Note: the PDK is modified. The flow below ran on ASAP7 with modified .lib files, in which the cells' delays, pin capacitances and power were randomly rescaled. The results are therefore not those of the original ASAP7. The other PDK files (.lef, .gds, wire RC) are unchanged.

==> src/rtl/alu_iter_if.sv <==
// Start/done handshake and operand/result bus for alu_iter_unit.
// ALU_OVERFLOW_EN adds the registered signed-overflow flag.
interface alu_iter_if #(
  parameter int WIDTH = 32
);
  logic             start;
  logic [5:0]       Signal;
  logic [WIDTH-1:0] dataA;
  logic [WIDTH-1:0] dataB;
  logic [WIDTH-1:0] dataOut;
  logic             carryOut;
  logic             zero;
  logic             busy;
  logic             done;
`ifdef ALU_OVERFLOW_EN
  logic             ovf;
`endif

  modport master (
    output start, Signal, dataA, dataB,
`ifdef ALU_OVERFLOW_EN
    input  ovf,
`endif
    input  dataOut, carryOut, zero, busy, done
  );

  modport slave (
    input  start, Signal, dataA, dataB,
`ifdef ALU_OVERFLOW_EN
    output ovf,
`endif
    output dataOut, carryOut, zero, busy, done
  );
endinterface

==> src/rtl/alu_iter_unit.sv <==
// Registered ALU with iterative shift-add MULTU and HI/LO registers.
// Optional macro ALU_OVERFLOW_EN enables the ovf output.
module alu_iter_unit #(
  parameter int WIDTH = 32,
  parameter int CNT_W = 6
) (
  input  logic     clk,
  input  logic     reset,
  alu_iter_if.slave bus
);
  localparam int M = WIDTH - 1;

  localparam logic [5:0] F_AND   = 6'b100100;
  localparam logic [5:0] F_OR    = 6'b100101;
  localparam logic [5:0] F_ADD   = 6'b100000;
  localparam logic [5:0] F_SUB   = 6'b100010;
  localparam logic [5:0] F_SLT   = 6'b101010;
  localparam logic [5:0] F_MULTU = 6'b011001;
  localparam logic [5:0] F_MFHI  = 6'b010000;
  localparam logic [5:0] F_MFLO  = 6'b010010;

  typedef enum logic {IDLE, MUL} state_t;

  state_t           state_q, state_d;
  logic [CNT_W-1:0] cnt_q, cnt_d;
  logic [WIDTH-1:0] hi_q, hi_d, lo_q, lo_d;
  logic [WIDTH-1:0] whi_q, whi_d, wlo_q, wlo_d;
  logic [WIDTH-1:0] mc_q, mc_d;
  logic [WIDTH-1:0] dout_q, dout_d;
  logic             cout_q, cout_d;
  logic             zero_q, zero_d;
  logic             done_q, done_d;

  logic [WIDTH:0]   add_s, sub_s, step_s;
  logic             sub_ov, slt;

  assign add_s  = {1'b0, bus.dataA} + {1'b0, bus.dataB};
  assign sub_s  = {1'b0, bus.dataA} + {1'b0, ~bus.dataB}
                + (WIDTH+1)'(1);
  assign sub_ov = (bus.dataA[M] != bus.dataB[M])
               && (sub_s[M] != bus.dataA[M]);
  // Sign of A-B corrected by overflow gives a true signed compare
  assign slt    = sub_s[M] ^ sub_ov;
  assign step_s = {1'b0, whi_q}
                + (wlo_q[0] ? {1'b0, mc_q} : '0);

`ifdef ALU_OVERFLOW_EN
  logic ovf_q, ovf_d;
  logic add_ov;
  assign add_ov = (bus.dataA[M] == bus.dataB[M])
               && (add_s[M] != bus.dataA[M]);
  assign bus.ovf = ovf_q;
`endif

  always_comb begin
    state_d = state_q;
    cnt_d   = cnt_q;
    hi_d    = hi_q;
    lo_d    = lo_q;
    whi_d   = whi_q;
    wlo_d   = wlo_q;
    mc_d    = mc_q;
    dout_d  = dout_q;
    cout_d  = cout_q;
    zero_d  = zero_q;
    done_d  = 1'b0;
`ifdef ALU_OVERFLOW_EN
    ovf_d   = ovf_q;
`endif
    unique case (state_q)
      IDLE: begin
        if (bus.start && bus.Signal == F_MULTU) begin
          state_d = MUL;
          cnt_d   = '0;
          wlo_d   = bus.dataB;
          whi_d   = '0;
          mc_d    = bus.dataA;
        end else if (bus.start) begin
          dout_d = '0;
          cout_d = 1'b0;
          done_d = 1'b1;
`ifdef ALU_OVERFLOW_EN
          ovf_d  = 1'b0;
`endif
          unique case (1'b1)
            (bus.Signal == F_AND): dout_d = bus.dataA & bus.dataB;
            (bus.Signal == F_OR):  dout_d = bus.dataA | bus.dataB;
            (bus.Signal == F_ADD): begin
              dout_d = add_s[M:0];
              cout_d = add_s[WIDTH];
`ifdef ALU_OVERFLOW_EN
              ovf_d  = add_ov;
`endif
            end
            (bus.Signal == F_SUB): begin
              dout_d = sub_s[M:0];
              cout_d = sub_s[WIDTH];
`ifdef ALU_OVERFLOW_EN
              ovf_d  = sub_ov;
`endif
            end
            (bus.Signal == F_SLT):  dout_d = {{M{1'b0}}, slt};
            (bus.Signal == F_MFHI): dout_d = hi_q;
            (bus.Signal == F_MFLO): dout_d = lo_q;
            default: ;
          endcase
          zero_d = (dout_d == '0);
        end
      end
      MUL: begin
        whi_d = step_s[WIDTH:1];
        wlo_d = {step_s[0], wlo_q[M:1]};
        cnt_d = cnt_q + CNT_W'(1);
        if (cnt_q == CNT_W'(WIDTH - 1)) begin
          hi_d    = step_s[WIDTH:1];
          lo_d    = {step_s[0], wlo_q[M:1]};
          state_d = IDLE;
          done_d  = 1'b1;
        end
      end
      default: state_d = IDLE;
    endcase
  end

  always_ff @(posedge clk or posedge reset) begin
    if (reset) begin
      state_q <= IDLE;
      cnt_q   <= '0;
      hi_q    <= '0;
      lo_q    <= '0;
      whi_q   <= '0;
      wlo_q   <= '0;
      mc_q    <= '0;
      dout_q  <= '0;
      cout_q  <= 1'b0;
      zero_q  <= 1'b1;
      done_q  <= 1'b0;
`ifdef ALU_OVERFLOW_EN
      ovf_q   <= 1'b0;
`endif
    end else begin
      state_q <= state_d;
      cnt_q   <= cnt_d;
      hi_q    <= hi_d;
      lo_q    <= lo_d;
      whi_q   <= whi_d;
      wlo_q   <= wlo_d;
      mc_q    <= mc_d;
      dout_q  <= dout_d;
      cout_q  <= cout_d;
      zero_q  <= zero_d;
      done_q  <= done_d;
`ifdef ALU_OVERFLOW_EN
      ovf_q   <= ovf_d;
`endif
    end
  end

  assign bus.dataOut  = dout_q;
  assign bus.carryOut = cout_q;
  assign bus.zero     = zero_q;
  assign bus.done     = done_q;
  assign bus.busy     = (state_q == MUL);
endmodule
==> src/flat_wrapper.sv <==
// flat-port wrapper written by rule: the top's interface ports become plain ports
module alu_iter_unit_flat 
#(
  parameter int WIDTH = 32,
  parameter int CNT_W = 6
)
  (clk, reset, bus_start, bus_Signal, bus_dataA, bus_dataB, bus_dataOut, bus_carryOut, bus_zero, bus_busy, bus_done);
  alu_iter_if #(.WIDTH(WIDTH)) bus_i ();
  input  logic clk;
  input  logic reset;
  input wire logic [$bits(bus_i.start)-1:0] bus_start;
  input wire logic [$bits(bus_i.Signal)-1:0] bus_Signal;
  input wire logic [$bits(bus_i.dataA)-1:0] bus_dataA;
  input wire logic [$bits(bus_i.dataB)-1:0] bus_dataB;
  output wire logic [$bits(bus_i.dataOut)-1:0] bus_dataOut;
  output wire logic [$bits(bus_i.carryOut)-1:0] bus_carryOut;
  output wire logic [$bits(bus_i.zero)-1:0] bus_zero;
  output wire logic [$bits(bus_i.busy)-1:0] bus_busy;
  output wire logic [$bits(bus_i.done)-1:0] bus_done;
  assign bus_i.start = bus_start;
  assign bus_i.Signal = bus_Signal;
  assign bus_i.dataA = bus_dataA;
  assign bus_i.dataB = bus_dataB;
  assign bus_dataOut = bus_i.dataOut;
  assign bus_carryOut = bus_i.carryOut;
  assign bus_zero = bus_i.zero;
  assign bus_busy = bus_i.busy;
  assign bus_done = bus_i.done;
  alu_iter_unit #(.WIDTH(WIDTH), .CNT_W(CNT_W)) u_core (.clk(clk), .reset(reset), .bus(bus_i));
endmodule
==> config.mk <==
export PLATFORM = asap7
export DESIGN_NAME = alu_iter_unit_flat
export DESIGN_NICKNAME = d
export VERILOG_FILES = /design/src/rtl/alu_iter_if.sv /design/src/rtl/alu_iter_unit.sv /design/src/flat_wrapper.sv
export SDC_FILE = /design/constraint.sdc
export NUM_CORES = 1
export LEC_CHECK = 0
export BUFFER_PORTS_ARGS = -buffer_cell BUFx4_ASAP7_75t_R
export CAP_MARGIN = 20
export CELL_PAD_IN_SITES_DETAIL_PLACEMENT = 1
export CELL_PAD_IN_SITES_GLOBAL_PLACEMENT = 1
export CORE_ASPECT_RATIO = 1.25
export CORE_UTILIZATION = 54
export CORNER = TC
export DETAILED_ROUTE_END_ITERATION = 6
export PLACE_DENSITY = 0.87
export SLEW_MARGIN = 20
export SYNTH_ARGS = -nofsm -noshare
export SYNTH_HDL_FRONTEND = slang
export SYNTH_SLANG_ARGS = --single-unit
export TC_NLDM_LIB_FILES = /design/modified/asap7sc7p5t_AO_RVT_TT_nldm_211120.lib /design/modified/asap7sc7p5t_INVBUF_RVT_TT_nldm_220122.lib /design/modified/asap7sc7p5t_OA_RVT_TT_nldm_211120.lib /design/modified/asap7sc7p5t_SIMPLE_RVT_TT_nldm_211120.lib /design/modified/asap7sc7p5t_SEQ_RVT_TT_nldm_220123.lib
==> constraint.sdc <==
# times in ps, capacitances in fF
create_clock -name clk -period 3460 [get_ports clk]
set_input_delay 173 -clock clk [delete_from_list [all_inputs] [get_ports clk]]
set_output_delay 173 -clock clk [all_outputs]
set_load 2 [all_outputs]
==> asap7_excerpts/config.mk <==
# Some lines of asap7/config.mk
# The design's config.mk overrides what is set with ?=.
export DONT_USE_CELLS          = *x1p*_ASAP7* *xp*_ASAP7*
export DONT_USE_CELLS          += SDF* ICG*
export MIN_ROUTING_LAYER       ?= M2
export MIN_CLK_ROUTING_LAYER   ?= M4
export MAX_ROUTING_LAYER       ?= M7
==> asap7_excerpts/tech.lef <==
# Some lines of asap7/lef/asap7_tech_1x_201209.lef
LAYER M1
  TYPE ROUTING ;
  DIRECTION VERTICAL ;
  PITCH 0.036 ;
  WIDTH 0.018 ;
END M1
LAYER M2
  TYPE ROUTING ;
  DIRECTION HORIZONTAL ;
  WIDTH 0.018 ;
  PITCH 0.045 0.036 ;
END M2
LAYER M3
  TYPE ROUTING ;
  DIRECTION VERTICAL ;
  PITCH 0.036 ;
  WIDTH 0.018 ;
END M3
LAYER M4
  TYPE ROUTING ;
  DIRECTION HORIZONTAL ;
  PITCH 0.048 ;
  WIDTH 0.024 ;
END M4
LAYER M5
  TYPE ROUTING ;
  DIRECTION VERTICAL ;
  PITCH 0.048 ;
  WIDTH 0.024 ;
END M5
LAYER M6
  TYPE ROUTING ;
  DIRECTION HORIZONTAL ;
  PITCH 0.064 ;
  WIDTH 0.032 ;
END M6
LAYER M7
  TYPE ROUTING ;
  DIRECTION VERTICAL ;
  PITCH 0.064 ;
  WIDTH 0.032 ;
  TYPE ROUTING ;
  DIRECTION VERTICAL ;
END M7
# Some lines of asap7/lef/asap7sc7p5t_28_R_1x_220121a.lef
SITE asap7sc7p5t
  CLASS CORE ;
  SIZE 0.054 BY 0.270 ;
END asap7sc7p5t
==> asap7_excerpts/setRC.tcl <==
# Some lines of asap7/setRC.tcl
# Resistance in kohm and capacitance in fF, per um of wire. Final timing uses extracted values instead.
set_layer_rc -layer M2 -resistance 4.62311E-02 -capacitance 1.84542E-01
set_layer_rc -layer M3 -resistance 3.63251E-02 -capacitance 1.53955E-01
set_layer_rc -layer M4 -resistance 2.03083E-02 -capacitance 1.89434E-01
set_layer_rc -layer M5 -resistance 1.93005E-02 -capacitance 1.71593E-01
set_layer_rc -layer M6 -resistance 1.18619E-02 -capacitance 1.76146E-01
set_layer_rc -layer M7 -resistance 1.25311E-02 -capacitance 1.47030E-01
set_wire_rc -signal -resistance 3.23151E-02 -capacitance 1.73323E-01
set_wire_rc -clock -resistance 5.13971E-02 -capacitance 1.44549E-01
==> asap7_excerpts/modified/cells.lib <==
/* modified .lib (not the original values) */
/* Excerpt of the modified library that the flow read. Cells: for some kinds of gate, the type with
   the most instances after synthesis of the first run. Some cells of the worst setup path after
   layout of the first run are included. Delay tables are given for some arcs of that path, cut to
   the rows and columns near its slews and loads. Of an arc's conditions, only those that set its
   delay on the path are kept. Further tables are examples, with their first few index points only.
   Units and nominal conditions, the same in each file, are given once. Everything else is left out.
   */
/* /design/modified/asap7sc7p5t_AO_RVT_TT_nldm_211120.lib (modified) */
library (asap7sc7p5t_AO_RVT_TT_nldm_211120) {
  delay_model : table_lookup;
  capacitive_load_unit (1,ff);
  leakage_power_unit : "1pW";
  time_unit : "1ps";
  voltage_unit : "1V";
  nom_voltage : 0.7;
  lu_table_template (delay_template_7x7_x1) {
    variable_1 : input_net_transition;
    variable_2 : total_output_net_capacitance;
  }
  cell (AO21x1_ASAP7_75t_R) {
    area : 0.08748;
    leakage_power () {
      value : 337.306;
    }
    pin (Y) {
      direction : output;
      function : "(A1 * A2) + (B)";
    }
    pin (A1) {
      direction : input;
      capacitance : 0.405898;
    }
    pin (A2) {
      direction : input;
      capacitance : 0.416115;
    }
    pin (B) {
      direction : input;
      capacitance : 0.416638;
    }
  }
  cell (AO22x1_ASAP7_75t_R) {
    area : 0.13122;
    pin (Y) {
      direction : output;
      function : "(A1 * A2) + (B1 * B2)";
      timing () {
        related_pin : "A2";
        timing_sense : positive_unate;
        timing_type : combinational;
        when : "(A1 * !B1 * B2)";
        cell_rise (delay_template_7x7_x1) {
          index_1 ("20, 40");
          index_2 ("0.72, 1.44, 2.88");
          values ( \
            "27.8163, 31.6512, 38.379", \
            "33.7099, 37.5995, 44.3673" \
          );
        }
      }
    }
    pin (A1) {
      direction : input;
      capacitance : 0.272499;
    }
    pin (A2) {
      direction : input;
      capacitance : 0.29826;
    }
    pin (B1) {
      direction : input;
      capacitance : 0.28976;
    }
    pin (B2) {
      direction : input;
      capacitance : 0.309113;
    }
  }
}
/* /design/modified/asap7sc7p5t_INVBUF_RVT_TT_nldm_220122.lib (modified) */
library (asap7sc7p5t_INVBUF_RVT_TT_nldm_211120) {
  lu_table_template (delay_template_7x7_x1) {
    variable_1 : input_net_transition;
    variable_2 : total_output_net_capacitance;
  }
  power_lut_template (power_template_7x7_x1) {
    variable_1 : input_transition_time;
    variable_2 : total_output_net_capacitance;
  }
  cell (BUFx2_ASAP7_75t_R) {
    area : 0.0729;
    leakage_power () {
      value : 248.295;
    }
    pin (Y) {
      direction : output;
      function : "A";
      internal_power () {
        related_pin : "A";
        rise_power (power_template_7x7_x1) {
          index_1 ("5, 10, 20");
          index_2 ("1.44, 2.88");
          values ( \
            "0.330207, 0.345998", \
            "0.323281, 0.337761", \
            "0.308866, 0.318109" \
          );
        }
      }
    }
    pin (A) {
      direction : input;
      capacitance : 0.42208;
    }
  }
  cell (BUFx6f_ASAP7_75t_R) {
    area : 0.1458;
    pin (Y) {
      direction : output;
      function : "A";
      timing () {
        related_pin : "A";
        timing_sense : positive_unate;
        timing_type : combinational;
        cell_fall (delay_template_7x7_x1) {
          index_1 ("40, 80");
          index_2 ("46.08, 92.16");
          values ( \
            "85.4108, 126.3", \
            "99.7941, 140.535" \
          );
        }
      }
    }
    pin (A) {
      direction : input;
      capacitance : 0.950267;
    }
  }
  cell (INVx1_ASAP7_75t_R) {
    area : 0.04374;
    leakage_power () {
      value : 73.1571;
    }
    pin (Y) {
      direction : output;
      function : "!A";
      timing () {
        related_pin : "A";
        timing_sense : negative_unate;
        timing_type : combinational;
        cell_rise (delay_template_7x7_x1) {
          index_1 ("5, 10, 20");
          index_2 ("0.72, 1.44");
          values ( \
            "12.9164, 18.4031", \
            "16.2678, 21.7217", \
            "21.6793, 28.5523" \
          );
        }
      }
    }
    pin (A) {
      direction : input;
      capacitance : 0.52074;
    }
  }
}
/* /design/modified/asap7sc7p5t_OA_RVT_TT_nldm_211120.lib (modified) */
library (asap7sc7p5t_OA_RVT_TT_nldm_211120) {
  lu_table_template (delay_template_7x7_x1) {
    variable_1 : input_net_transition;
    variable_2 : total_output_net_capacitance;
  }
  cell (OA21x2_ASAP7_75t_R) {
    area : 0.10206;
    leakage_power () {
      value : 291.628;
    }
    pin (Y) {
      direction : output;
      function : "(A1 * B) + (A2 * B)";
    }
    pin (A1) {
      direction : input;
      capacitance : 0.449294;
    }
    pin (A2) {
      direction : input;
      capacitance : 0.473762;
    }
    pin (B) {
      direction : input;
      capacitance : 0.46385;
    }
  }
  cell (OA31x2_ASAP7_75t_R) {
    area : 0.2187;
    pin (Y) {
      direction : output;
      function : "(A1 * B1) + (A2 * B1) + (A3 * B1)";
      timing () {
        related_pin : "A3";
        timing_sense : positive_unate;
        timing_type : combinational;
        cell_rise (delay_template_7x7_x1) {
          index_1 ("20, 40, 80, 160");
          index_2 ("1.44, 2.88, 5.76");
          values ( \
            "29.984, 33.9441, 40.6891", \
            "35.8666, 39.8638, 46.6161", \
            "44.2767, 48.4242, 55.3127", \
            "56.4423, 60.8857, 68.0137" \
          );
        }
      }
    }
    pin (A1) {
      direction : input;
      capacitance : 0.714222;
    }
    pin (A2) {
      direction : input;
      capacitance : 0.717917;
    }
    pin (A3) {
      direction : input;
      capacitance : 0.861548;
    }
    pin (B1) {
      direction : input;
      capacitance : 0.406458;
    }
  }
}
/* /design/modified/asap7sc7p5t_SIMPLE_RVT_TT_nldm_211120.lib (modified) */
library (asap7sc7p5t_SIMPLE_RVT_TT_nldm_211120) {
  lu_table_template (delay_template_7x7_x1) {
    variable_1 : input_net_transition;
    variable_2 : total_output_net_capacitance;
  }
  power_lut_template (power_template_7x7_x1) {
    variable_1 : input_transition_time;
    variable_2 : total_output_net_capacitance;
  }
  cell (AND2x2_ASAP7_75t_R) {
    area : 0.08748;
    leakage_power () {
      value : 323.538;
    }
    pin (Y) {
      direction : output;
      function : "(A * B)";
      timing () {
        related_pin : "A";
        timing_sense : positive_unate;
        timing_type : combinational;
        cell_rise (delay_template_7x7_x1) {
          index_1 ("5, 10, 20");
          index_2 ("1.44, 2.88, 5.76");
          values ( \
            "21.1913, 25.099, 31.8882", \
            "22.5123, 26.4082, 33.2235", \
            "25.0299, 28.9191, 35.717" \
          );
        }
      }
    }
    pin (A) {
      direction : input;
      capacitance : 0.347995;
    }
    pin (B) {
      direction : input;
      capacitance : 0.378952;
    }
  }
  cell (MAJx2_ASAP7_75t_R) {
    area : 0.13122;
    leakage_power () {
      value : 542.729;
    }
    pin (Y) {
      direction : output;
      function : "(A * B) + (A * C) + (B * C)";
      timing () {
        related_pin : "A";
        timing_sense : positive_unate;
        timing_type : combinational;
        cell_rise (delay_template_7x7_x1) {
          index_1 ("5, 10, 20");
          index_2 ("1.44, 2.88");
          values ( \
            "33.1459, 39.0275", \
            "35.4022, 41.2721", \
            "40.3498, 46.1968" \
          );
        }
      }
    }
    pin (A) {
      direction : input;
      capacitance : 0.478094;
    }
    pin (B) {
      direction : input;
      capacitance : 0.902168;
    }
    pin (C) {
      direction : input;
      capacitance : 0.767208;
    }
  }
  cell (NAND2x1_ASAP7_75t_R) {
    area : 0.08748;
    leakage_power () {
      value : 232.651;
    }
    pin (Y) {
      direction : output;
      function : "(!A) + (!B)";
      timing () {
        related_pin : "B";
        timing_sense : negative_unate;
        timing_type : combinational;
        cell_rise (delay_template_7x7_x1) {
          index_1 ("5, 10, 20");
          index_2 ("2.88, 5.76");
          values ( \
            "31.3928, 52.1733", \
            "34.4666, 55.3719", \
            "40.9992, 61.8122" \
          );
        }
      }
    }
    pin (A) {
      direction : input;
      capacitance : 1.02979;
    }
    pin (B) {
      direction : input;
      capacitance : 1.02994;
    }
  }
  cell (NOR2x1_ASAP7_75t_R) {
    area : 0.08748;
    leakage_power () {
      value : 137.866;
    }
    pin (Y) {
      direction : output;
      function : "(!A * !B)";
      timing () {
        related_pin : "B";
        timing_sense : negative_unate;
        timing_type : combinational;
        cell_rise (delay_template_7x7_x1) {
          index_1 ("160, 320");
          index_2 ("0.72, 1.44, 2.88");
          values ( \
            "26.2768, 35.2368, 49.3089", \
            "33.1844, 44.8069, 63.6566" \
          );
        }
      }
    }
    pin (A) {
      direction : input;
      capacitance : 0.801088;
    }
    pin (B) {
      direction : input;
      capacitance : 0.813744;
    }
  }
  cell (OR2x2_ASAP7_75t_R) {
    area : 0.08748;
    leakage_power () {
      value : 282.35;
    }
    pin (Y) {
      direction : output;
      function : "(A) + (B)";
      timing () {
        related_pin : "A";
        timing_sense : positive_unate;
        timing_type : combinational;
        cell_rise (delay_template_7x7_x1) {
          index_1 ("5, 10");
          index_2 ("1.44, 2.88");
          values ( \
            "27.8482, 32.9262", \
            "30.5036, 35.6055" \
          );
        }
      }
    }
    pin (A) {
      direction : input;
      capacitance : 0.461112;
    }
    pin (B) {
      direction : input;
      capacitance : 0.473895;
    }
  }
  cell (TIEHIx1_ASAP7_75t_R) {
    area : 0.04374;
    leakage_power () {
      value : 2.47267;
    }
    pin (H) {
      direction : output;
      function : "1";
    }
  }
  cell (XNOR2x2_ASAP7_75t_R) {
    area : 0.16038;
    leakage_power () {
      value : 518.016;
    }
    pin (Y) {
      direction : output;
      function : "(A * B) + (!A * !B)";
      internal_power () {
        related_pin : "B";
        when : "!A";
        rise_power (power_template_7x7_x1) {
          index_1 ("5, 10, 20");
          index_2 ("1.44, 2.88");
          values ( \
            "0.832475, 0.845799", \
            "0.825744, 0.838516", \
            "0.815833, 0.828605" \
          );
        }
      }
    }
    pin (A) {
      direction : input;
      capacitance : 0.787851;
    }
    pin (B) {
      direction : input;
      capacitance : 0.761682;
    }
  }
  cell (XOR2x2_ASAP7_75t_R) {
    area : 0.16038;
    pin (Y) {
      direction : output;
      function : "(A * !B) + (!A * B)";
      timing () {
        related_pin : "A";
        timing_sense : negative_unate;
        timing_type : combinational;
        when : "B";
        cell_rise (delay_template_7x7_x1) {
          index_1 ("20, 40, 80");
          index_2 ("1.44, 2.88");
          values ( \
            "67.0679, 73.8813", \
            "76.4463, 83.3277", \
            "89.9874, 96.8328" \
          );
        }
      }
    }
    pin (A) {
      direction : input;
      capacitance : 0.745878;
    }
    pin (B) {
      direction : input;
      capacitance : 0.787345;
    }
  }
}
/* /design/modified/asap7sc7p5t_SEQ_RVT_TT_nldm_220123.lib (modified) */
library (asap7sc7p5t_SEQ_RVT_TT_nldm_220123) {
  lu_table_template (delay_template_7x7) {
    variable_1 : input_net_transition;
    variable_2 : total_output_net_capacitance;
  }
  power_lut_template (passive_power_template_7x1) {
    variable_1 : input_transition_time;
  }
  cell (DFFASRHQNx1_ASAP7_75t_R) {
    area : 0.37908;
    leakage_power () {
      value : 819.496;
    }
    pin (QN) {
      direction : output;
      function : "IQN";
      timing () {
        related_pin : "CLK";
        timing_sense : non_unate;
        timing_type : rising_edge;
        cell_fall (delay_template_7x7) {
          index_1 ("20, 40, 80");
          index_2 ("2.88, 5.76, 11.52");
          values ( \
            "91.1058, 108.03, 135.272", \
            "98.2471, 115.176, 142.438", \
            "108.605, 125.539, 152.805" \
          );
        }
      }
    }
    pin (CLK) {
      direction : input;
      capacitance : 0.342545;
      internal_power () {
        when : "(!D * !RESETN * !SETN * !QN)";
        rise_power (passive_power_template_7x1) {
          index_1 ("5, 10, 20");
          values ( \
            "0.277695, 0.274672, 0.269597" \
          );
        }
      }
    }
    pin (D) {
      direction : input;
      capacitance : 0.415642;
    }
    pin (RESETN) {
      direction : input;
      capacitance : 0.547445;
    }
    pin (SETN) {
      direction : input;
      capacitance : 0.798793;
    }
    ff (IQN,IQNN) {
      clear : "!SETN";
      clocked_on : "CLK";
      next_state : "!D";
      preset : "!RESETN";
    }
  }
}
(results with the modified .lib)
# The excerpt's cells in the synthesized netlist of the first run
[synth_cell_usage] cell_type="BUFx2" n=208 total_area_um2=15.163
[synth_cell_usage] cell_type="DFFASRHQNx1" n=202 total_area_um2=76.574
[synth_cell_usage] cell_type="AO21x1" n=158 total_area_um2=13.822
[synth_cell_usage] cell_type="NAND2x1" n=151 total_area_um2=13.209
[synth_cell_usage] cell_type="AND2x2" n=137 total_area_um2=11.985
[synth_cell_usage] cell_type="INVx1" n=129 total_area_um2=5.642
[synth_cell_usage] cell_type="OA21x2" n=117 total_area_um2=11.941
[synth_cell_usage] cell_type="NOR2x1" n=115 total_area_um2=10.060
[synth_cell_usage] cell_type="XNOR2x2" n=89 total_area_um2=14.274
[synth_cell_usage] cell_type="OR2x2" n=71 total_area_um2=6.211
[synth_cell_usage] cell_type="AO22x1" n=49 total_area_um2=6.430
[synth_cell_usage] cell_type="XOR2x2" n=46 total_area_um2=7.377
[synth_cell_usage] cell_type="MAJx2" n=38 total_area_um2=4.986
[synth_cell_usage] cell_type="BUFx6f" n=7 total_area_um2=1.021
[synth_cell_usage] cell_type="OA31x2" n=6 total_area_um2=1.312
[synth_cell_usage] cell_type="TIEHIx1" n=1 total_area_um2=0.044
[synth_cell_usage] cell_type="types not in the excerpt (33)" n=556 total_area_um2=68.541
[synth_cell_usage] cell_type="total" n=2080 total_area_um2=268.593

# Worst setup path after layout of the first run, arc by arc
# Loads are pin plus wire capacitance. Wire resistance can move a delay away from a plain table lookup.
[layout_path_start] path_kind="flip-flop to flip-flop" launch_clock_arrival_ps=134.5
[layout_arcs] cell_type="DFFASRHQNx1" pins="CLK to QN" edge_in_out="rise to fall" wire_delay_in_ps=0.0 input_slew_ps=22.8 output_load_fF=4.50 cell_delay_ps=101.2
[layout_arcs] cell_type="BUFx6f" pins="A to Y" edge_in_out="fall to fall" wire_delay_in_ps=1.0 input_slew_ps=64.9 output_load_fF=61.30 cell_delay_ps=76.3
[layout_arcs] cell_type="NOR2x1" pins="B to Y" edge_in_out="fall to rise" wire_delay_in_ps=40.0 input_slew_ps=185.9 output_load_fF=1.55 cell_delay_ps=37.9
[layout_arcs] cell_type="XNOR2x2" pins="B to Y" edge_in_out="rise to fall" wire_delay_in_ps=0.2 input_slew_ps=50.7 output_load_fF=1.52 cell_delay_ps=79.4
[layout_arcs] cell_type="AO32x1" pins="A2 to Y" edge_in_out="fall to fall" wire_delay_in_ps=0.1 input_slew_ps=24.1 output_load_fF=0.73 cell_delay_ps=34.9
[layout_arcs] cell_type="OA22x2" pins="A1 to Y" edge_in_out="fall to fall" wire_delay_in_ps=0.1 input_slew_ps=13.0 output_load_fF=1.17 cell_delay_ps=26.6
[layout_arcs] cell_type="NAND2x1" pins="B to Y" edge_in_out="fall to rise" wire_delay_in_ps=0.1 input_slew_ps=11.2 output_load_fF=3.53 cell_delay_ps=39.6
[layout_arcs] cell_type="OA31x2" pins="A3 to Y" edge_in_out="rise to rise" wire_delay_in_ps=0.8 input_slew_ps=69.8 output_load_fF=2.31 cell_delay_ps=44.5
[layout_arcs] cell_type="AO21x1" pins="A1 to Y" edge_in_out="rise to rise" wire_delay_in_ps=0.3 input_slew_ps=18.5 output_load_fF=2.74 cell_delay_ps=29.9
[layout_arcs] cell_type="OA211x2" pins="A1 to Y" edge_in_out="rise to rise" wire_delay_in_ps=0.3 input_slew_ps=30.5 output_load_fF=3.43 cell_delay_ps=39.5
[layout_arcs] cell_type="OAI22x1" pins="A2 to Y" edge_in_out="rise to fall" wire_delay_in_ps=0.6 input_slew_ps=24.0 output_load_fF=1.55 cell_delay_ps=17.3
[layout_arcs] cell_type="XOR2x2" pins="A to Y" edge_in_out="fall to rise" wire_delay_in_ps=0.1 input_slew_ps=46.3 output_load_fF=1.61 cell_delay_ps=79.3
[layout_arcs] cell_type="AO22x1" pins="A2 to Y" edge_in_out="rise to rise" wire_delay_in_ps=0.1 input_slew_ps=25.6 output_load_fF=0.96 cell_delay_ps=30.7
[layout_capture] arrival_ps=815.5 t_required_ps=3568.8 slack_ps=2753.4

(results with the modified .lib)
==> impl_metrics.toml, run 1 <==
[layout]
seq_area_sq_um = 76.6
drive_gt1_share_pct = 35.9
diodes = 0
multi_input_area_sq_um = 169
syn_to_final_growth_pct = 5.97
num-fill-cells = 3561
nets = 2272

[sta]
min_period_over_period_pct = 20.4
tightest_slew_ps = 257
fmax_mhz = 1420
rsz0062_at_grt = "false"
slew_headroom_pct = 19.7
hold_ws_ps = 62.9
finalSetupTns_ps = 0
fin_worst_skew_ps = 9.65
drv_slew = 0
setup_viol = 0
hold_viol = 0
min_period_ps = 707

[route]
wl_m3_microns = 3420
wl_m4_microns = 706
dr.pass1.iters = 4
via_count = 20200
wl_m2_microns = 2310
drt_wl_total_microns = 6660
drc = 0
routedWlPerCell_microns = 2.79
final_antenna_net_count = 0
vias_per_cell = 8.46
drtIter0Drc = 482

[cts]
path_clk_slew_ps = 23
hold_buffers = 0
cts_tree = "done"
cts_inserted_buffers = 14
postCtsSetupBuffers = 0
clk_latency_ps = 136
clockRootBuffer = "BUFx8"
cts.repair.resized = 0
htree_levels = 1
clockBufferDepth = 3
cts.sinks = 202

[placement]
dp.final_hpwl_microns = 5210
gp_congestion = 0.624
io_buffers = 108

[critical_path]
cp_num_buf_inv = 1
path_class = "flop to flop"
crit_slowest_cell = "DFFASRHQNx1"
cp-end-kind = "flop"
required_ps = 3569
cpPeakStageDelay_ps = 101
path_delay_family = "compound AO/OA/AOI/OAI gates"
crit_chain = "BUFx6f, NOR2x1, XNOR2x2, AO32x1, OA22x2, NAND2x1, OA31x2, AO21x1, OA211x2, OAI22x1, XOR2x2, AO22x1"
arrival_ps = 815
cp-start-kind = "flop"
timing.reg2reg.setup_slack_ps = 2753
worst-path-max-fanout = 71

[synthesis]
netlist_area_sq_um = 269
ys_seq_area_share_pct = 28.5
yosys_most_used_dff = "DFFASRHQNx1"
synthArstFlopShare_pct = 100
syn_avg_cell_area_sq_um = 0.129
synth_seq_cells = 202
synth_compound_area_share_pct = 30.7
synth.distinct_cells = 49
yosys.area_share.simple_pct = 21.2
synth_comb_area_leader = "compound AO/OA/AOI/OAI gates"
synth_cells = 2080
ys_warn_count = 1
synth_xor_area_share_pct = 8.71
synthAdderAreaFrac_pct = 2.08

[global_routing]
grt_overflow = 0
grt_usage_pct = 13.2
grt_max_degree = 90
grt_pass1_vias = 18400
grt_pass1_wl_microns = 10100

[pwr]
swShare_pct = 29.0
p_seq_share_pct = 24.8
switchingPower_uw = 137
p_leak_uw = 0.469
p_per_area_nw_per_um2 = 1660
pwr-share-clk_pct = 17.3
pwr-share-comb_pct = 57.9
peakVddDrop_mv = 0.668
p_int_uw = 334

[floorplanning]
die_height_microns = 26.9
start_util_pct = 54.4
num_rows = 92
core_region_area_sq_um = 494
die_area_sq_um = 591
die_w_microns = 21.9
io_pins = 109

[job]
maxCapViolCount = 0

[min_path]
hold_class = "flop to flop"

[status]
status = "finished, final reports clean"
==> path summary, 6_finish.rpt <==
check / start / to / cells after the start
worst max-delay path: u_core.wlo_q[0] / u_core.whi_q[27] / 12
worst min-delay path: u_core.wlo_q[11] / u_core.wlo_q[10] / 1
worst max register to register: u_core.wlo_q[0] / u_core.whi_q[27] / 12
worst min register to register: u_core.wlo_q[11] / u_core.wlo_q[10] / 1
max in group asynchronous: reset / u_core.mc_q[2] / 6
min in group asynchronous: reset / u_core.bus.dataOut[24] / 2
==> stage by stage <==
stage	setup WS [ps]	power, uW	cells	cell area (sq um)	util (%)
2_1_floorplan	2160	376	2281	277	-
3_3_place_gp	2675	384	2361	278	56.3
3_5_place_dp	2664	389	2361	278	56.3
4_1_cts	2768	470	2385	284	57.5
5_1_grt	2746	485	2388	285	57.7
6_report	2753	472	2388	285	57.7
==> Yosys cell counts (all sizes together), types with 3 or more instances <==
master	count	area share (%)
OR2	71	2.3
AOI221	21	1.6
OA21	117	4.4
OR4	21	0.80
OR5	3	0.13
OA222	17	1.1
AND4	18	0.69
OAI21	32	1.4
FA	3	0.23
AND5	5	0.22
XOR2	47	2.8
XNOR2	98	5.9
OA22	8	0.43
NAND2	151	4.9
AND3	73	2.4
INV	130	2.1
AO31	4	0.35
OA31	6	0.49
OA33	5	0.27
DFFASRHQN	202	29
AO221	34	1.9
AO211	5	0.43
AOI211	7	0.46
AOI22	5	0.27
AO21	158	5.1
NAND3	4	0.24
OA221	3	0.26
OA211	85	3.7
NOR2	115	3.7
AO22	49	2.4
OAI22	19	1.0
MAJ	38	1.9
BUF	231	6.6
AOI21	99	4.3
AO32	16	0.69
AND2	137	4.5
OR3	38	1.2
==> power groups by stage <==
stage | clock (uW) | sequential, uW | combinational, uW
4_1_cts | 82.0 | 117 | 271
6_report | 81.7 | 117 | 273
2_1_floorplan | 0 | 111 | 265
3_3_place_gp | 0 | 118 | 266
5_1_grt | 84.0 | 118 | 283
3_5_place_dp | 0 | 118 | 271
==> layout make-up <==
type                       count  area share [%]
clock inverter                 6           0.266
tie                          202            3.10
tap                          184            1.89
sequential                   202            26.9
clock buffer                  18            1.77
multi-input combinational   1516            59.2
timing repair buffer         130            4.78
inverter                     130            2.03
==> cells by family after synthesis <==
kind of cell	count (synthesis)
flip-flops	202
XOR/XNOR	145
adder cells (fa/ha/maj)	41
AO/OA/AOI/OAI	692
buffers and inverters	361
AND/OR/NAND/NOR	638
other	1
==> flip-flops by register name (all words and copies together) (netlist names) <==
signal	flops
u_core.cnt_q	6
u_core.whi_q	32
u_core.bus.carryOut	1
u_core.lo_q	32
u_core.mc_q	32
u_core.bus.zero	1
u_core.hi_q	32
u_core.wlo_q	32
u_core.bus.done	1
u_core.bus.busy	1
u_core.bus.dataOut	32
==> layer usage <==
| layer | vias to the layer above | part of all wire [%] | track usage, % |
|---|---|---|---|
| M1 | 7253 | - | - |
| M2 | 11500 | 35 | 30.8 |
| M3 | 1275 | 51 | 28.2 |
| M4 | 131 | 11 | 2.05 |
| M5 | 0 | 3.3 | 3.16 |
| M6 | 0 | 0 | 0 |
| M7 | - | 0 | 0 |
==> placed cells by master, fill, tap and decap left out, drive strengths merged, types with 4 or more instances in the layout <==
cell and count:
MAJ 38, AOI22 5, OA22 8, OR3 38, OA33 5, NAND2 151
AO31 4, AOI221 21, INV 135, AOI211 7, AO22 49, AO32 16
TIEHI 202, NAND3 4, XOR2 47, XNOR2 98, AND4 18, DFFASRHQN 202
AO21 158, AO221 34, OA211 85, AOI21 99, OA222 17, OA31 6
AND5 5, AND2 137, OR2 71, BUF 148, OR4 21, OAI22 19
AO211 5, AND3 73, NOR2 115, OA21 117, OAI21 32
(Power assumes the default switching activity.)
==> inputs of run 2 (changes only) <==
--- a/config.mk
+++ b/config.mk
@@ -10,10 +10,10 @@
 export CELL_PAD_IN_SITES_DETAIL_PLACEMENT = 1
 export CELL_PAD_IN_SITES_GLOBAL_PLACEMENT = 1
 export CORE_ASPECT_RATIO = 1.25
-export CORE_UTILIZATION = 54
+export CORE_UTILIZATION = 50
 export CORNER = TC
 export DETAILED_ROUTE_END_ITERATION = 6
-export PLACE_DENSITY = 0.87
+export PLACE_DENSITY = 0.82
 export SLEW_MARGIN = 20
 export SYNTH_ARGS = -nofsm -noshare
 export SYNTH_HDL_FRONTEND = slang
==> constraint.sdc (replaced) <==
# times in ps, capacitances in fF
create_clock -name clk -period 680 [get_ports clk]
set_input_delay 34 -clock clk [delete_from_list [all_inputs] [get_ports clk]]
set_output_delay 34 -clock clk [all_outputs]
set_load 2 [all_outputs]
(results with the modified .lib)
==> impl_metrics.toml, run 2 (synthesis results as in run 1) <==
[pwr]
p_leak_uw = 0.490
p_per_area_nw_per_um2 = 8160
peakVddDrop_mv = 3.94

[layout]
nets = 2390
drive_gt1_share_pct = 39.3
final_cell_mix = "DFFASRHQNx1 (202), TIEHIx1 (202), AO21x1 (158), NAND2x1 (150), AND2x2 (137)"
diodes = 0
final_cell_area_sq_um = 294
num-fill-cells = 3724
syn_to_final_growth_pct = 9.53

[floorplanning]
die_w_microns = 22.7
core_region_area_sq_um = 530
num_rows = 95
io_pins = 109
die_height_microns = 27.9
die_area_sq_um = 634
start_util_pct = 50.6

[sta]
hold_ws_ps = 8.91
setup_viol = 0
hold_viol = 0
fin_worst_skew_ps = 11.3
tightest_slew_ps = 176
fmax_mhz = 1550
min_period_over_period_pct = 95.0
slew_headroom_pct = 45.1
rsz0062_at_grt = "false"
worst_slack_ps = 34.0
drv_slew = 0
min_period_ps = 646

[critical_path]
crit_slowest_cell = "DFFASRHQNx1"
timing.reg2reg.setup_slack_ps = 34
required_ps = 792
critPathMostFrequentCell = "AO221x1"
path_delay_family = "compound AO/OA/AOI/OAI gates"
worst-path-max-fanout = 38
cpPeakStageDelay_ps = 100
path_class = "flop to flop"
crit_chain = "BUFx6f, BUFx12f, NOR2x1, XNOR2x2, AND2x2, AND4x1, AO221x1, AO221x1, AO31x2, AO21x1, XOR2x2, AO22x1"
cp-end-kind = "flop"
cp-start-kind = "flop"
arrival_ps = 758
cp_num_buf_inv = 2

[global_routing]
grt_overflow = 0
grt_pass1_vias = 19000
grt_usage_pct = 12.8
grt_pass1_wl_microns = 10400
grt_max_degree = 96

[cts]
cts.sinks = 202
clk_latency_ps = 139
clockBufferDepth = 3
clockRootBuffer = "BUFx8"
htree_levels = 1
path_clk_slew_ps = 23
cts_inserted_buffers = 15
cts_tree = "done"

[status]
status = "finished, final reports clean"

[placement]
place_area_sq_um = 280
io_buffers = 108
gp_congestion = 0.640
dp.final_hpwl_microns = 5360
pre_cts_ws_ps = 26.8

[route]
drt_wl_total_microns = 6850
drtIter0Drc = 558
drc = 0
dr.pass1.iters = 4
final_antenna_net_count = 0
routedWlPerCell_microns = 2.72
vias_per_cell = 8.23
via_count = 20700

[job]
maxCapViolCount = 0

[min_path]
hold_class = "input port to flop"
[run 2: routing by layer]
| metal | wire (microns) | global-route usage (%) |
|---|---|---|
| M2 | 2440 | 29.9 |
| M6 | 0 | 0 |
| M4 | 635 | 1.71 |
| M3 | 3590 | 28.2 |
| M5 | 179 | 2.25 |
| M7 | 6 | 0.0975 |
[run 2: repair_timing]
item,CTS,global route
gates resized for setup,0,2
hold buffers,102,1
endpoints found under the hold margin,165,10
setup buffers,0,0
endpoints found under the setup margin,0,1
[run 2: worst paths after layout]
check,start,to,depth (start not counted)
worst max register to register,u_core.wlo_q[0],u_core.whi_q[30],12
min in group asynchronous,reset,u_core.bus.dataOut[30],5
worst max-delay path,u_core.wlo_q[0],u_core.whi_q[30],12
worst min register to register,u_core.wlo_q[16],u_core.wlo_q[15],1
max in group asynchronous,reset,u_core.wlo_q[14],7
worst min-delay path,bus_start,u_core.cnt_q[3],4
[run 2: tightest hold or removal path: stages]
cell,delay [ps]
BUFx4,34
AND3x1,62
OAI21x1,17
OA21x2,17
[run 2: final cells by class]
cell class	instances	area [sq um]	share of cell area, %
sequential	202	76.6	26.0
multi-input combinational	1516	169	57.3
timing repair buffer	247	22.8	7.75
inverter	130	5.85	1.99
tap	190	5.54	1.88
clock inverter	8	1.21	0.411
clock buffer	18	4.69	1.60
tie	202	8.84	3.00
[run 2: stage by stage]
stage	utilization, %	total power, uW	instances	setup TNS (ps)
after floorplan	-	1950	2281	-348
after global placement	52.8	1960	2383	0
after detailed placement	52.8	1980	2383	0
after CTS	55.4	2400	2511	0
after global routing	55.5	2470	2513	0
final	55.5	2400	2513	0
[run 2: report_power, final]
group	switching [uW]	total (uW)	internal, uW
clock	115	399	284
sequential	107	590	483
combinational	476	1410	935
total	697	2400	1700
